**src/rtl/bmult_arb_pkg.sv**
```systemverilog
// bmult_arb_pkg: shared types and helpers for the Bmult share arbiter
`timescale 1ns/1ps
package bmult_arb_pkg;
   typedef enum logic [1:0] {IDLE, RUN, DRAIN} arb_state_t;
   localparam int STAT_W = 16;
   function automatic int id_w(input int n);
      return (n <= 2) ? 1 : $clog2(n);
   endfunction
endpackage

```
**src/rtl/rr_pick.sv**
```systemverilog
// rr_pick: one-hot round-robin pick of the first request strictly above ptr, wrapping to the lowest
`timescale 1ns/1ps
module rr_pick
   import bmult_arb_pkg::*;
#(
   parameter int N  = 4,
   parameter int IW = id_w(N)
)(
   input  logic [N-1:0]  req,
   input  logic [IW-1:0] ptr,
   output logic [N-1:0]  gnt
);
   logic [N-1:0] above, hi, cand;
   // mask of positions strictly above the pointer
   always_comb begin
      above = '0;
      for (int k = 0; k < N; k++) above[k] = k > int'(ptr);
   end
   assign hi   = req & above;
   assign cand = (|hi) ? hi : req;
   assign gnt  = cand & (~cand + N'(1));
endmodule

```
**src/rtl/bmult_share_arbiter.sv**
```systemverilog
// bmult_share_arbiter: round-robin sharing of one pipelined multiplier; BMULT_ARB_STATS_EN adds grant counters
`timescale 1ns/1ps
module bmult_share_arbiter
   import bmult_arb_pkg::*;
#(
   parameter int N_REQ    = 4,
   parameter int W        = 10,
   parameter int MULT_LAT = 1,
   localparam int IW      = id_w(N_REQ)
)(
   input  logic               clk,
   input  logic               rst,
   input  logic               en,
   input  logic [N_REQ-1:0]   req_valid,
   output logic [N_REQ-1:0]   req_ready,
   input  logic [N_REQ*W-1:0] req_a,
   input  logic [N_REQ*W-1:0] req_b,
   output logic [W-1:0]       mult_a,
   output logic [W-1:0]       mult_b,
   input  logic [2*W-1:0]     mult_p,
   output logic               resp_valid,
   output logic [IW-1:0]      resp_id,
   output logic [2*W-1:0]     resp_p,
   output logic               idle
`ifdef BMULT_ARB_STATS_EN
   ,
   output logic [N_REQ*STAT_W-1:0] grant_cnt
`endif
);
   arb_state_t        state_q, state_d;
   logic [IW-1:0]     ptr_q, ptr_d, win;
   logic [IW-1:0]     tid_q [MULT_LAT+1];
   logic [MULT_LAT:0] tv_q;
   logic [N_REQ-1:0]  gnt;
   logic [W-1:0]      a_q, a_d, b_q, b_d, a_sel, b_sel;
   logic              hs, pend;

   rr_pick #(.N(N_REQ), .IW(IW)) u_pick (.req(req_valid), .ptr(ptr_q), .gnt(gnt));

   assign req_ready = (state_q == RUN && en) ? gnt : '0;
   assign hs        = |req_ready;
   // anything still to arrive besides the stage currently being presented
   assign pend      = |(tv_q << 1);

   // encode the winner and select its operands
   always_comb begin
      win   = '0;
      a_sel = '0;
      b_sel = '0;
      for (int k = 0; k < N_REQ; k++) if (gnt[k]) begin
         win   = IW'(k);
         a_sel = req_a[k*W +: W];
         b_sel = req_b[k*W +: W];
      end
   end

   // next state, pointer and operand registers
   always_comb begin
      state_d = (state_q == IDLE && en)    ? RUN   :
                (state_q == RUN && !en)    ? DRAIN :
                (state_q == DRAIN && !pend) ? IDLE : state_q;
      ptr_d   = hs ? win : ptr_q;
      a_d     = hs ? a_sel : a_q;
      b_d     = hs ? b_sel : b_q;
   end

   // control and operand state
   always_ff @(posedge clk or posedge rst) begin
      if (rst) begin
         state_q <= IDLE;
         ptr_q   <= IW'(N_REQ-1);
         a_q     <= '0;
         b_q     <= '0;
      end else begin
         state_q <= state_d;
         ptr_q   <= ptr_d;
         a_q     <= a_d;
         b_q     <= b_d;
      end
   end

   // id tag pipe aligned with the multiplier latency
   always_ff @(posedge clk or posedge rst) begin
      if (rst) begin
         tv_q <= '0;
         for (int k = 0; k <= MULT_LAT; k++) tid_q[k] <= '0;
      end else begin
         tv_q[0]  <= hs;
         tid_q[0] <= win;
         for (int k = 1; k <= MULT_LAT; k++) begin
            tv_q[k]  <= tv_q[k-1];
            tid_q[k] <= tid_q[k-1];
         end
      end
   end

   assign mult_a     = a_q;
   assign mult_b     = b_q;
   assign resp_valid = tv_q[MULT_LAT];
   assign resp_id    = tid_q[MULT_LAT];
   assign resp_p     = mult_p;
   assign idle       = state_q == IDLE && !(|tv_q);

`ifdef BMULT_ARB_STATS_EN
   logic [STAT_W-1:0] cnt_q [N_REQ];
   // saturating per-requester handshake counters
   always_ff @(posedge clk or posedge rst) begin
      if (rst) begin
         for (int k = 0; k < N_REQ; k++) cnt_q[k] <= '0;
      end else begin
         for (int k = 0; k < N_REQ; k++) if (req_ready[k] && cnt_q[k] != '1) cnt_q[k] <= cnt_q[k] + 1'b1;
      end
   end
   for (genvar g = 0; g < N_REQ; g++) begin : g_cnt
      assign grant_cnt[g*STAT_W +: STAT_W] = cnt_q[g];
   end
`endif
endmodule
```
**config.mk**
```make
export PLATFORM = asap7
export DESIGN_NAME = bmult_share_arbiter
export DESIGN_NICKNAME = d
export VERILOG_FILES = /design/src/rtl/bmult_arb_pkg.sv /design/src/rtl/rr_pick.sv /design/src/rtl/bmult_share_arbiter.sv
export SDC_FILE = /design/constraint.sdc
export NUM_CORES = 1
export LEC_CHECK = 0
export BUFFER_PORTS_ARGS = -buffer_cell BUFx2_ASAP7_75t_R
export CORE_UTILIZATION = 47
export CORNER = BC
export DETAILED_ROUTE_END_ITERATION = 6
export HOLD_SLACK_MARGIN = 2.0
export PLACE_DENSITY = 0.95
export SYNTH_ARGS = -nofsm -noshare
export SYNTH_HDL_FRONTEND = slang
export SYNTH_SLANG_ARGS = --single-unit
```
**constraint.sdc**
```tcl
# times in ps, capacitances in fF
create_clock -name clk -period 540 [get_ports clk]
set_input_delay 27 -clock clk [delete_from_list [all_inputs] [get_ports clk]]
set_output_delay 27 -clock clk [all_outputs]
set_load 0.5 [all_outputs]
```
## Word-level counts from Yosys, hierarchy flattened

Index checks and enable logic that the tools add are counted.

| word-level totals | value |
|---|---|
| flip-flop bits (word level) | 30 |
| bits in latches | 0 |
| bits in writable memories | 0 |
| ROM bits | 0 |
| output and inout bits | 48 |
| memories | 0 |

| operators by class | value |
|---|---|
| add/subtract/negate cells | 1 |
| multipliers | 0 |
| divide/modulo/power cells | 0 |
| magnitude comparators | 3 |
| equality and inequality tests | 2 |
| shift operators | 0 |
| muxes and demuxes | 16 |
| bitwise operators | 3 |
| reduce and logical (&&, ||, !) cells | 13 |

Operators with widths:

| kind | count |
|---|---|
| 2-to-1 mux 10 bit | 8 |
| 2-to-1 mux 2 bit | 5 |
| AND 4 bit | 2 |
| 2-to-1 mux 4 bit | 2 |
| OR reduction 4 bit | 2 |
| logical AND 1 bit | 5 |
| adder 4 x 1 -> 4 bit (second input constant) | 1 |
| > comparator 2 bit (first input constant) | 2 |
| NOT 4 bit | 1 |
| logical NOT 1 bit | 3 |
| nonzero test 3 bit | 1 |
| equality test 2 x 1 -> 1 bit (second input constant) | 1 |
| equality test 2 bit (second input constant) | 1 |
| > comparator 1 x 2 -> 1 bit (first input constant) | 1 |
| logical NOT 2 bit | 1 |
| OR reduction 2 bit | 1 |
| 2-to-1 mux 1 bit | 1 |

## Depth between registers and ports, before layout

Gate-level depths: netlist of the first run.

| depth | value |
|---|---|
| depth in word-level cells | 11 |
| gate-level depth with buffers | 7 |
| mapped depth without buffers | 5 |

## Cells and area by module

Synthesis of the first run repeated with hierarchy kept, for this count alone.

| second synthesis, totals | value |
|---|---|
| cell total of the unflattened synthesis | 262 |
| area total of the unflattened synthesis | 31.974 sq um |

By module, submodules not included:

| module | instances | cells an instance | area an instance (sq um) |
|---|---|---|---|
| bmult_share_arbiter | 1 | 241 | 29.976 |
| rr_pick | 1 | 21 | 1.997 |

## Worst setup path before layout of the first run

OpenSTA, ideal clock, no wires.

| path | value |
|---|---|
| kind | reg2reg |
| start point | reg state_q[1] |
| end point | reg b_q[2] (netlist: mult_b[2]) |
| library setup time | 14.7 ps |
| arrival time | 170.0 ps |
| slack | 355.3 ps |
| cell stages (with the launch flop) | 7 |
| buffers on the path | 1 |
| clock period less this slack | 184.7 ps |
| cell sequence | DFFASRHQNx1 -> NAND2x1 -> NOR2x1 -> NAND2x1 -> BUFx2 -> AO21x1 -> OA22x2 |

| between the ends | value |
|---|---|
| cells in the longest elaborated chain, start to end | 4 |

RTL lines:

| item | RTL line | source |
|---|---|---|
| start, declared | bmult_share_arbiter.sv:30 | `arb_state_t state_q, state_d;` |
| start signal, assigned | bmult_share_arbiter.sv:75 | `state_q <= state_d;` |
| equality test 2 x 1 -> 1 bit | bmult_share_arbiter.sv:40 | `assign req_ready = (state_q == RUN && en) ? gnt : '0;` |
| logical AND 1 bit | bmult_share_arbiter.sv:40 |  |
| 2-to-1 mux 4 bit | bmult_share_arbiter.sv:40 |  |
| OR reduction 4 bit | bmult_share_arbiter.sv:41 | `assign hs = \|req_ready;` |
| end signal, assigned | bmult_share_arbiter.sv:73 | `b_q <= '0;` |
| end signal, assigned | bmult_share_arbiter.sv:78 | `b_q <= b_d;` |
| end, declared | bmult_share_arbiter.sv:35 | `logic [W-1:0] a_q, a_d, b_q, b_d, a_sel, b_sel;` |

No other way between the ends.
A chain may end at the register's enable or synchronous reset.

## Final worst setup path of the first run

Ends and elaborated chain as after synthesis.

==> results.py, run 1 <==
metrics = {
    "sta": {
        "final.min_clock_period_ps": 295,
        "setup_violations": 0,
        "clock_skew_ps": 2.11,
        "setup_tns_ps": 0,
        "worstMarginPinSlew_ps": 190,
        "whs_ps": 16.5,
        "rsz0062_at_grt": "no",
        "finalMaxSlewViolations": 0,
        "hold_viol_final": 0,
        "relSlewSlack_pct": 40.7,
        "setup_ws_ps": 245,
        "min_period_over_period_pct": 54.7,
        "max_freq_mhz": 3390,
    },
    "routing": {
        "via_count": 2484,
        "drt_wl_total_um": 729,
        "dr.pass1.iters": 3,
        "wl_per_cell_um": 1.98,
        "top_layer": "M6",
        "drc_errors": 0,
        "detailroute.wirelength.m4_um": 99,
        "wl_m3_um": 318,
        "wl_m2_um": 241,
        "dr.first_iter.drc_count": 62,
        "ant_nets": 0,
        "avgViaCountPerCell": 6.73,
    },
    "clocking": {
        "cts_hold_buffers": 0,
        "cts-root-buf": "BUFx2",
        "clock_latency_ps": 36,
        "cts_tree": "built",
        "path_clk_slew_ps": 20,
        "clockBufferDepth": 2,
        "cts_setup_buffers": 0,
        "post_cts_resized": 0,
        "cts_sinks": 30,
        "cts-buffers-inserted": 5,
        "htreeDepth": 2,
    },
    "outcome": {
        "status": "finished clean",
    },
    "synthesis": {
        "yosysWarningCount": 1,
        "async_flop_share_pct": 100,
        "synth.distinct_cells": 28,
        "synth.avg_cell_area_um2": 0.141,
        "synth-seq-cells": 30,
        "yosysTopAreaCell": "DFFASRHQNx1",
        "netlist_area_um2": 27.9,
        "syn_inst": 198,
        "synth_top_cells_by_count": "31 x BUFx2, 30 x DFFASRHQNx1, 30 x INVx1",
        "ys_seq_area_share_pct": 40.8,
        "ys_top_cells_by_area": "DFFASRHQNx1 41%, AO222x2 13%, OA22x2 10%, BUFx2 8.1%, AO21x1 7.8%",
        "synthFlopType": "DFFASRHQNx1",
        "synth_top_area_share_pct": 40.8,
        "synth_most_common_cell": "BUFx2",
    },
    "final_layout": {
        "fin_util_pct": 63.8,
        "regArea_um2": 11.4,
        "drive_gt1_share_pct": 57.8,
        "area_delta_synth_final_pct": 32.7,
        "fin_nets": 419,
        "multiInputGateArea_um2": 11.9,
        "num-fill-cells": 337,
        "antenna_cells": 0,
    },
    "job": {
        "drv_cap": 0,
    },
    "floorplanning": {
        "fp.dieW_um": 9.70,
        "die_h_um": 9.70,
        "coreArea_um2": 58.0,
        "initial_utilization_pct": 48.1,
        "num_io_pins": 155,
        "num_rows": 28,
        "die-area_um2": 94.1,
    },
    "hold_path": {
        "min_path_type": "in -> reg",
    },
    "placement": {
        "dp_worst_setup_slack_ps": 252,
        "io_buffers": 114,
        "dp_hpwl_um": 559,
        "finalWeightedCongestion": 0.540,
    },
    "global_route": {
        "grt_max_degree": 31,
        "globalRoute.totalOverflow": 0,
        "grt_pass1_vias": 2437,
        "track_usage_pct": 9.25,
        "grt_first_pass_wirelength_mm": 1.13,
    },
    "critical_path": {
        "critPathKind": "reg -> reg",
        "critPathMaxFanout": 23,
        "arrival_ps": 327,
        "required_ps": 572,
        "endpoint_kind": "flip-flop",
        "critPathLaunchType": "flip-flop",
    },
    "power_and_ir_drop": {
        "power_density_nw_per_um2": 4010,
        "irDropWorstVdd_mv": 1.19,
        "leakage_nw": 19.5,
    },
}
area by class of cell:
cell class	count	area share, %
Tap cell	56	4.41
Inverter	33	4.22
Timing Repair Buffer	115	22.7
Clock buffer	8	2.29
Multi-Input combinational cell	97	32.2
Sequential cell	30	30.7
Tie cell	30	3.55
registers in the layout, summed over array words and instances, names as in the netlist:
| name | cells |
|---|---|
| resp_id | 2 |
| state_q | 2 |
| tv_q | 2 |
| ptr_q | 2 |
| tid_q | 2 |
| mult_b | 10 |
| mult_a | 10 |
critical path, cell delays in order, from the launching register on:
cell         delay, ps
DFFASRHQNx1         57
NAND2x1             24
NOR2x1              23
NAND2x1             62
INVx1               77
OA22x2              38
placed cells by master, fill, tap and decap left out, drive strengths merged:
cell type,Yosys,final
OAI21,3,3
NOR2,2,2
NAND2,2,2
AND3,2,2
AO222,20,20
BUF,37,123
OR4,1,1
AND2,5,5
OA21,3,3
AO22,1,1
DFFASRHQN,30,30
INV,33,33
OA211,2,2
AO32,1,1
OA22,20,20
OR2,2,2
AND4,2,2
OR3,2,2
AOI21,4,4
AO21,25,25
TIEHI,1,30
power breakdown:
part | total, W | internal [W] | switching [W]
sequential | 0.0000516 | 0.0000514 | 0.000000233
clock | 0.0000637 | 0.0000355 | 0.0000282
combinational | 0.0000331 | 0.0000183 | 0.0000148
total | 0.000148 | 0.000105 | 0.0000432
routing by layer:
layer  up-vias  global-route usage [%]
M1         894                       -
M2        1274                    17.6
M3         211                    17.7
M4          99                    5.31
M5           6                    4.88
M6           0                   0.205
M7           -                       0
metrics by stage:
stage               area [µm²]  total power, W  cells
finish                    37.0        0.000148    369
detailed placement        36.1       0.0000859    360
CTS                       36.9        0.000149    368
global route              37.0        0.000153    369
global placement          36.1       0.0000854    360
floorplan                 29.2       0.0000750    227
final timing paths:
check,from,to,slack [ps],cells after the start
worst max-delay path,state_q[1],mult_b[2],245,5
worst min-delay path,en,state_q[0],16,4
worst max register to register,state_q[1],mult_b[2],245,5
worst min register to register,tid_q[2],resp_id[0],32,1
max in group asynchronous,rst,ptr_q[1],438,2
min in group asynchronous,rst,resp_id[1],36,2
cell families after synthesis:
kind of cell           synth area share [%]
AOI/OAI and AO/OA                      36.7
and+or+nand+nor                        5.96
buffers and inverters                  16.4
DFF                                    40.8
other                                 0.157
(Power assumes the default switching activity.)
==> run 2, diff against run 1 <==
- ABC_AREA: unset -> 1
- PLACE_DENSITY: 0.95 -> 0.9
- clock period: 540 -> 290 ps (I/O delays scaled with it)
==> results.py, run 2 <==
metrics = {
    "critical_path": {
        "path_cells": "NAND2x1 > AOI21x1 > OAI21x1 > NOR2x2 > NAND2x2 > INVx1 > AOI21x1 > BUFx2 > AOI21x1 > BUFx2",
        "critPathLaunchType": "flip-flop",
        "critPathKind": "reg -> reg",
        "arrival_ps": 311,
        "r2r_cells": 10,
        "crit_path_frequent_cell": "AOI21x1",
        "reg2reg_slack_ps": 13,
        "cp.depth": 10,
        "critPathMaxStageDelay_ps": 61,
        "critPathMaxFanout": 19,
        "critPathTopFamily": "simple AND/OR/NAND/NOR gates",
        "timing.rr.start": "ptr_q[1]",
        "required_ps": 324,
        "path_buf_inv": 3,
        "crit_slowest_cell": "DFFASRHQNx1",
        "endpoint_kind": "flip-flop",
        "r2r-end": "mult_b[4]",
    },
    "clocking": {
        "path_clk_slew_ps": 23,
        "htreeDepth": 2,
        "cts-root-buf": "BUFx2",
        "clockBufferDepth": 2,
        "cts_sinks": 30,
        "clock_latency_ps": 37,
        "cts_setup_buffers": 0,
        "post_cts_resized": 0,
        "cts_tree": "built",
        "cts-buffers-inserted": 5,
    },
    "sta": {
        "setup_violations": 0,
        "relSlewSlack_pct": 58.6,
        "finalMaxSlewViolations": 0,
        "setup_tns_ps": 0,
        "setup_ws_ps": 12.6,
        "rsz0062_at_grt": "no",
        "min_period_over_period_pct": 95.6,
        "max_freq_mhz": 3610,
        "worstMarginPinSlew_ps": 132,
        "clock_skew_ps": 3.51,
        "hold_viol_final": 0,
        "final.min_clock_period_ps": 277,
    },
    "routing": {
        "dr.first_iter.drc_count": 16,
        "avgViaCountPerCell": 5.62,
        "drt_wl_total_um": 888,
        "via_count": 3196,
        "wl_per_cell_um": 1.56,
        "ant_nets": 0,
        "dr.pass1.iters": 3,
        "drc_errors": 0,
    },
    "outcome": {
        "status": "finished clean",
    },
    "power_and_ir_drop": {
        "leakage_nw": 24.7,
        "irDropWorstVdd_mv": 6.73,
        "power_density_nw_per_um2": 21300,
        "p_total_w": 0.00109,
    },
    "hold_path": {
        "min_path_type": "in -> reg",
        "hold_end": "mult_a[8]",
        "hold_start": "req_a[38]",
        "hold_depth": 5,
    },
    "global_route": {
        "track_usage_pct": 9.90,
        "globalRoute.totalOverflow": 0,
        "grt_pass1_vias": 3324,
        "grt_max_degree": 22,
        "grt_first_pass_wirelength_mm": 1.43,
    },
    "final_layout": {
        "drive_gt1_share_pct": 42.2,
        "antenna_cells": 0,
        "num-fill-cells": 378,
        "fin_nets": 611,
        "fin_util_pct": 67.7,
        "final_common_cell": "BUFx2",
        "final_cell_mix": "188 x BUFx2, 73 x INVx1, 61 x AOI21x1, 41 x NOR2x1",
        "area_delta_synth_final_pct": 41.4,
    },
    "synthesis": {
        "synth.avg_cell_area_um2": 0.115,
        "synth_top_area_share_pct": 31.6,
        "ys_seq_area_share_pct": 31.6,
        "synthFlopType": "DFFASRHQNx1",
        "ys_top_cells_by_area": "DFFASRHQNx1 32%, AOI21x1 20%, NOR2x1 10%, INVx1 8.9%, OAI21x1 8.1%",
        "synth_most_common_cell": "INVx1",
        "yosysTopAreaCell": "DFFASRHQNx1",
        "synth.distinct_cells": 22,
        "async_flop_share_pct": 100,
        "netlist_area_um2": 36.0,
        "synth_top_cells_by_count": "73 x INVx1, 61 x AOI21x1, 41 x NOR2x1",
        "syn_inst": 314,
        "yosysWarningCount": 1,
        "synth-seq-cells": 30,
    },
    "placement": {
        "io_buffers": 114,
        "dp_worst_setup_slack_ps": 43.0,
        "dp_hpwl_um": 689,
        "finalWeightedCongestion": 0.547,
    },
    "floorplanning": {
        "fp.dieW_um": 10.7,
        "die-area_um2": 115,
        "die_h_um": 10.7,
        "initial_utilization_pct": 47.9,
        "num_rows": 32,
        "num_io_pins": 155,
        "coreArea_um2": 75.1,
    },
    "job": {
        "drv_cap": 0,
    },
}
==> run 2: cell types whose count changed in the layout (fill, tap and decap cells not counted), sizes merged, moves of 2 or more <==
| cell | change |
|---|---|
| AND2 | +2 |
| AO21 | -21 |
| AO222 | -20 |
| AOI21 | +57 |
| BUF | +77 |
| INV | +40 |
| NAND2 | +22 |
| NOR2 | +40 |
| OA22 | -20 |
| OAI21 | +22 |
| OR2 | -2 |
| OR3 | -2 |
==> run 2: worst max-delay path by stage <==
stage,startpoint,end,slack (ps)
4_1_cts,ptr_q[1],mult_b[4],16
2_1_floorplan,ptr_q[1],mult_a[2],82
5_1_grt,ptr_q[1],mult_b[4],5
3_5_place_dp,ptr_q[1],mult_a[7],43
6_report,ptr_q[1],mult_b[4],13
3_3_place_gp,ptr_q[1],mult_b[4],53
==> run 2: cell type report <==
cell class | count | area [µm²] | share of cell area (%)
inverters | 73 | 3.19 | 6.28
clock buffers | 8 | 0.846 | 1.66
tie cells | 30 | 1.31 | 2.58
flip-flops and latches | 30 | 11.4 | 22.4
multi-input cells | 172 | 18.1 | 35.5
repair buffers | 192 | 14.2 | 27.9
well taps | 64 | 1.87 | 3.67
==> run 2: worst min-delay path, stage by stage <==
cell,delay (ps)
BUFx2,10
INVx1,6
NOR2x1,8
NOR2x1,8
AOI21x1,7
==> run 2: cell families after synthesis <==
logic type | after synthesis | share of synthesized area (%)
buffers and inverters | 111 | 18.0
AO/OA/AOI/OAI | 94 | 30.2
AND/OR/NAND/NOR | 78 | 20.1
flip-flops | 30 | 31.6
other | 1 | 0.122
==> run 2: metrics by stage <==
stage               std cells  hold slack, ps  instance area, µm²
finish                    569            2.58                50.9
global route              569            2.33                50.9
CTS                       566            2.12                50.6
detailed placement        493            29.0                45.1
global placement          493            29.0                45.1
floorplan                 343            16.8                37.2
==> run 2: power breakdown <==
part	internal, W	leakage [nW]	total, W	switching [W]
logic	0.000305	20.5	0.000663	0.000359
registers	0.000266	3.55	0.000302	0.0000353
clock network	0.0000661	0.641	0.000121	0.0000545
total	0.000637	24.7	0.00109	0.000448
==> run 2: routing by layer <==
layer	up-vias	GRT usage, %	wire (µm)
M1	1280	-	-
M2	1543	17.9	247
M3	243	20.4	428
M4	116	4.99	119
M5	12	5.03	89
M6	2	0.401	3
M7	-	0	0
==> run 2: repair_timing <==
item | CTS | global route
endpoints found under the setup margin | 0 | 0
hold buffers | 65 | 3
endpoints found under the hold margin | 22 | 3
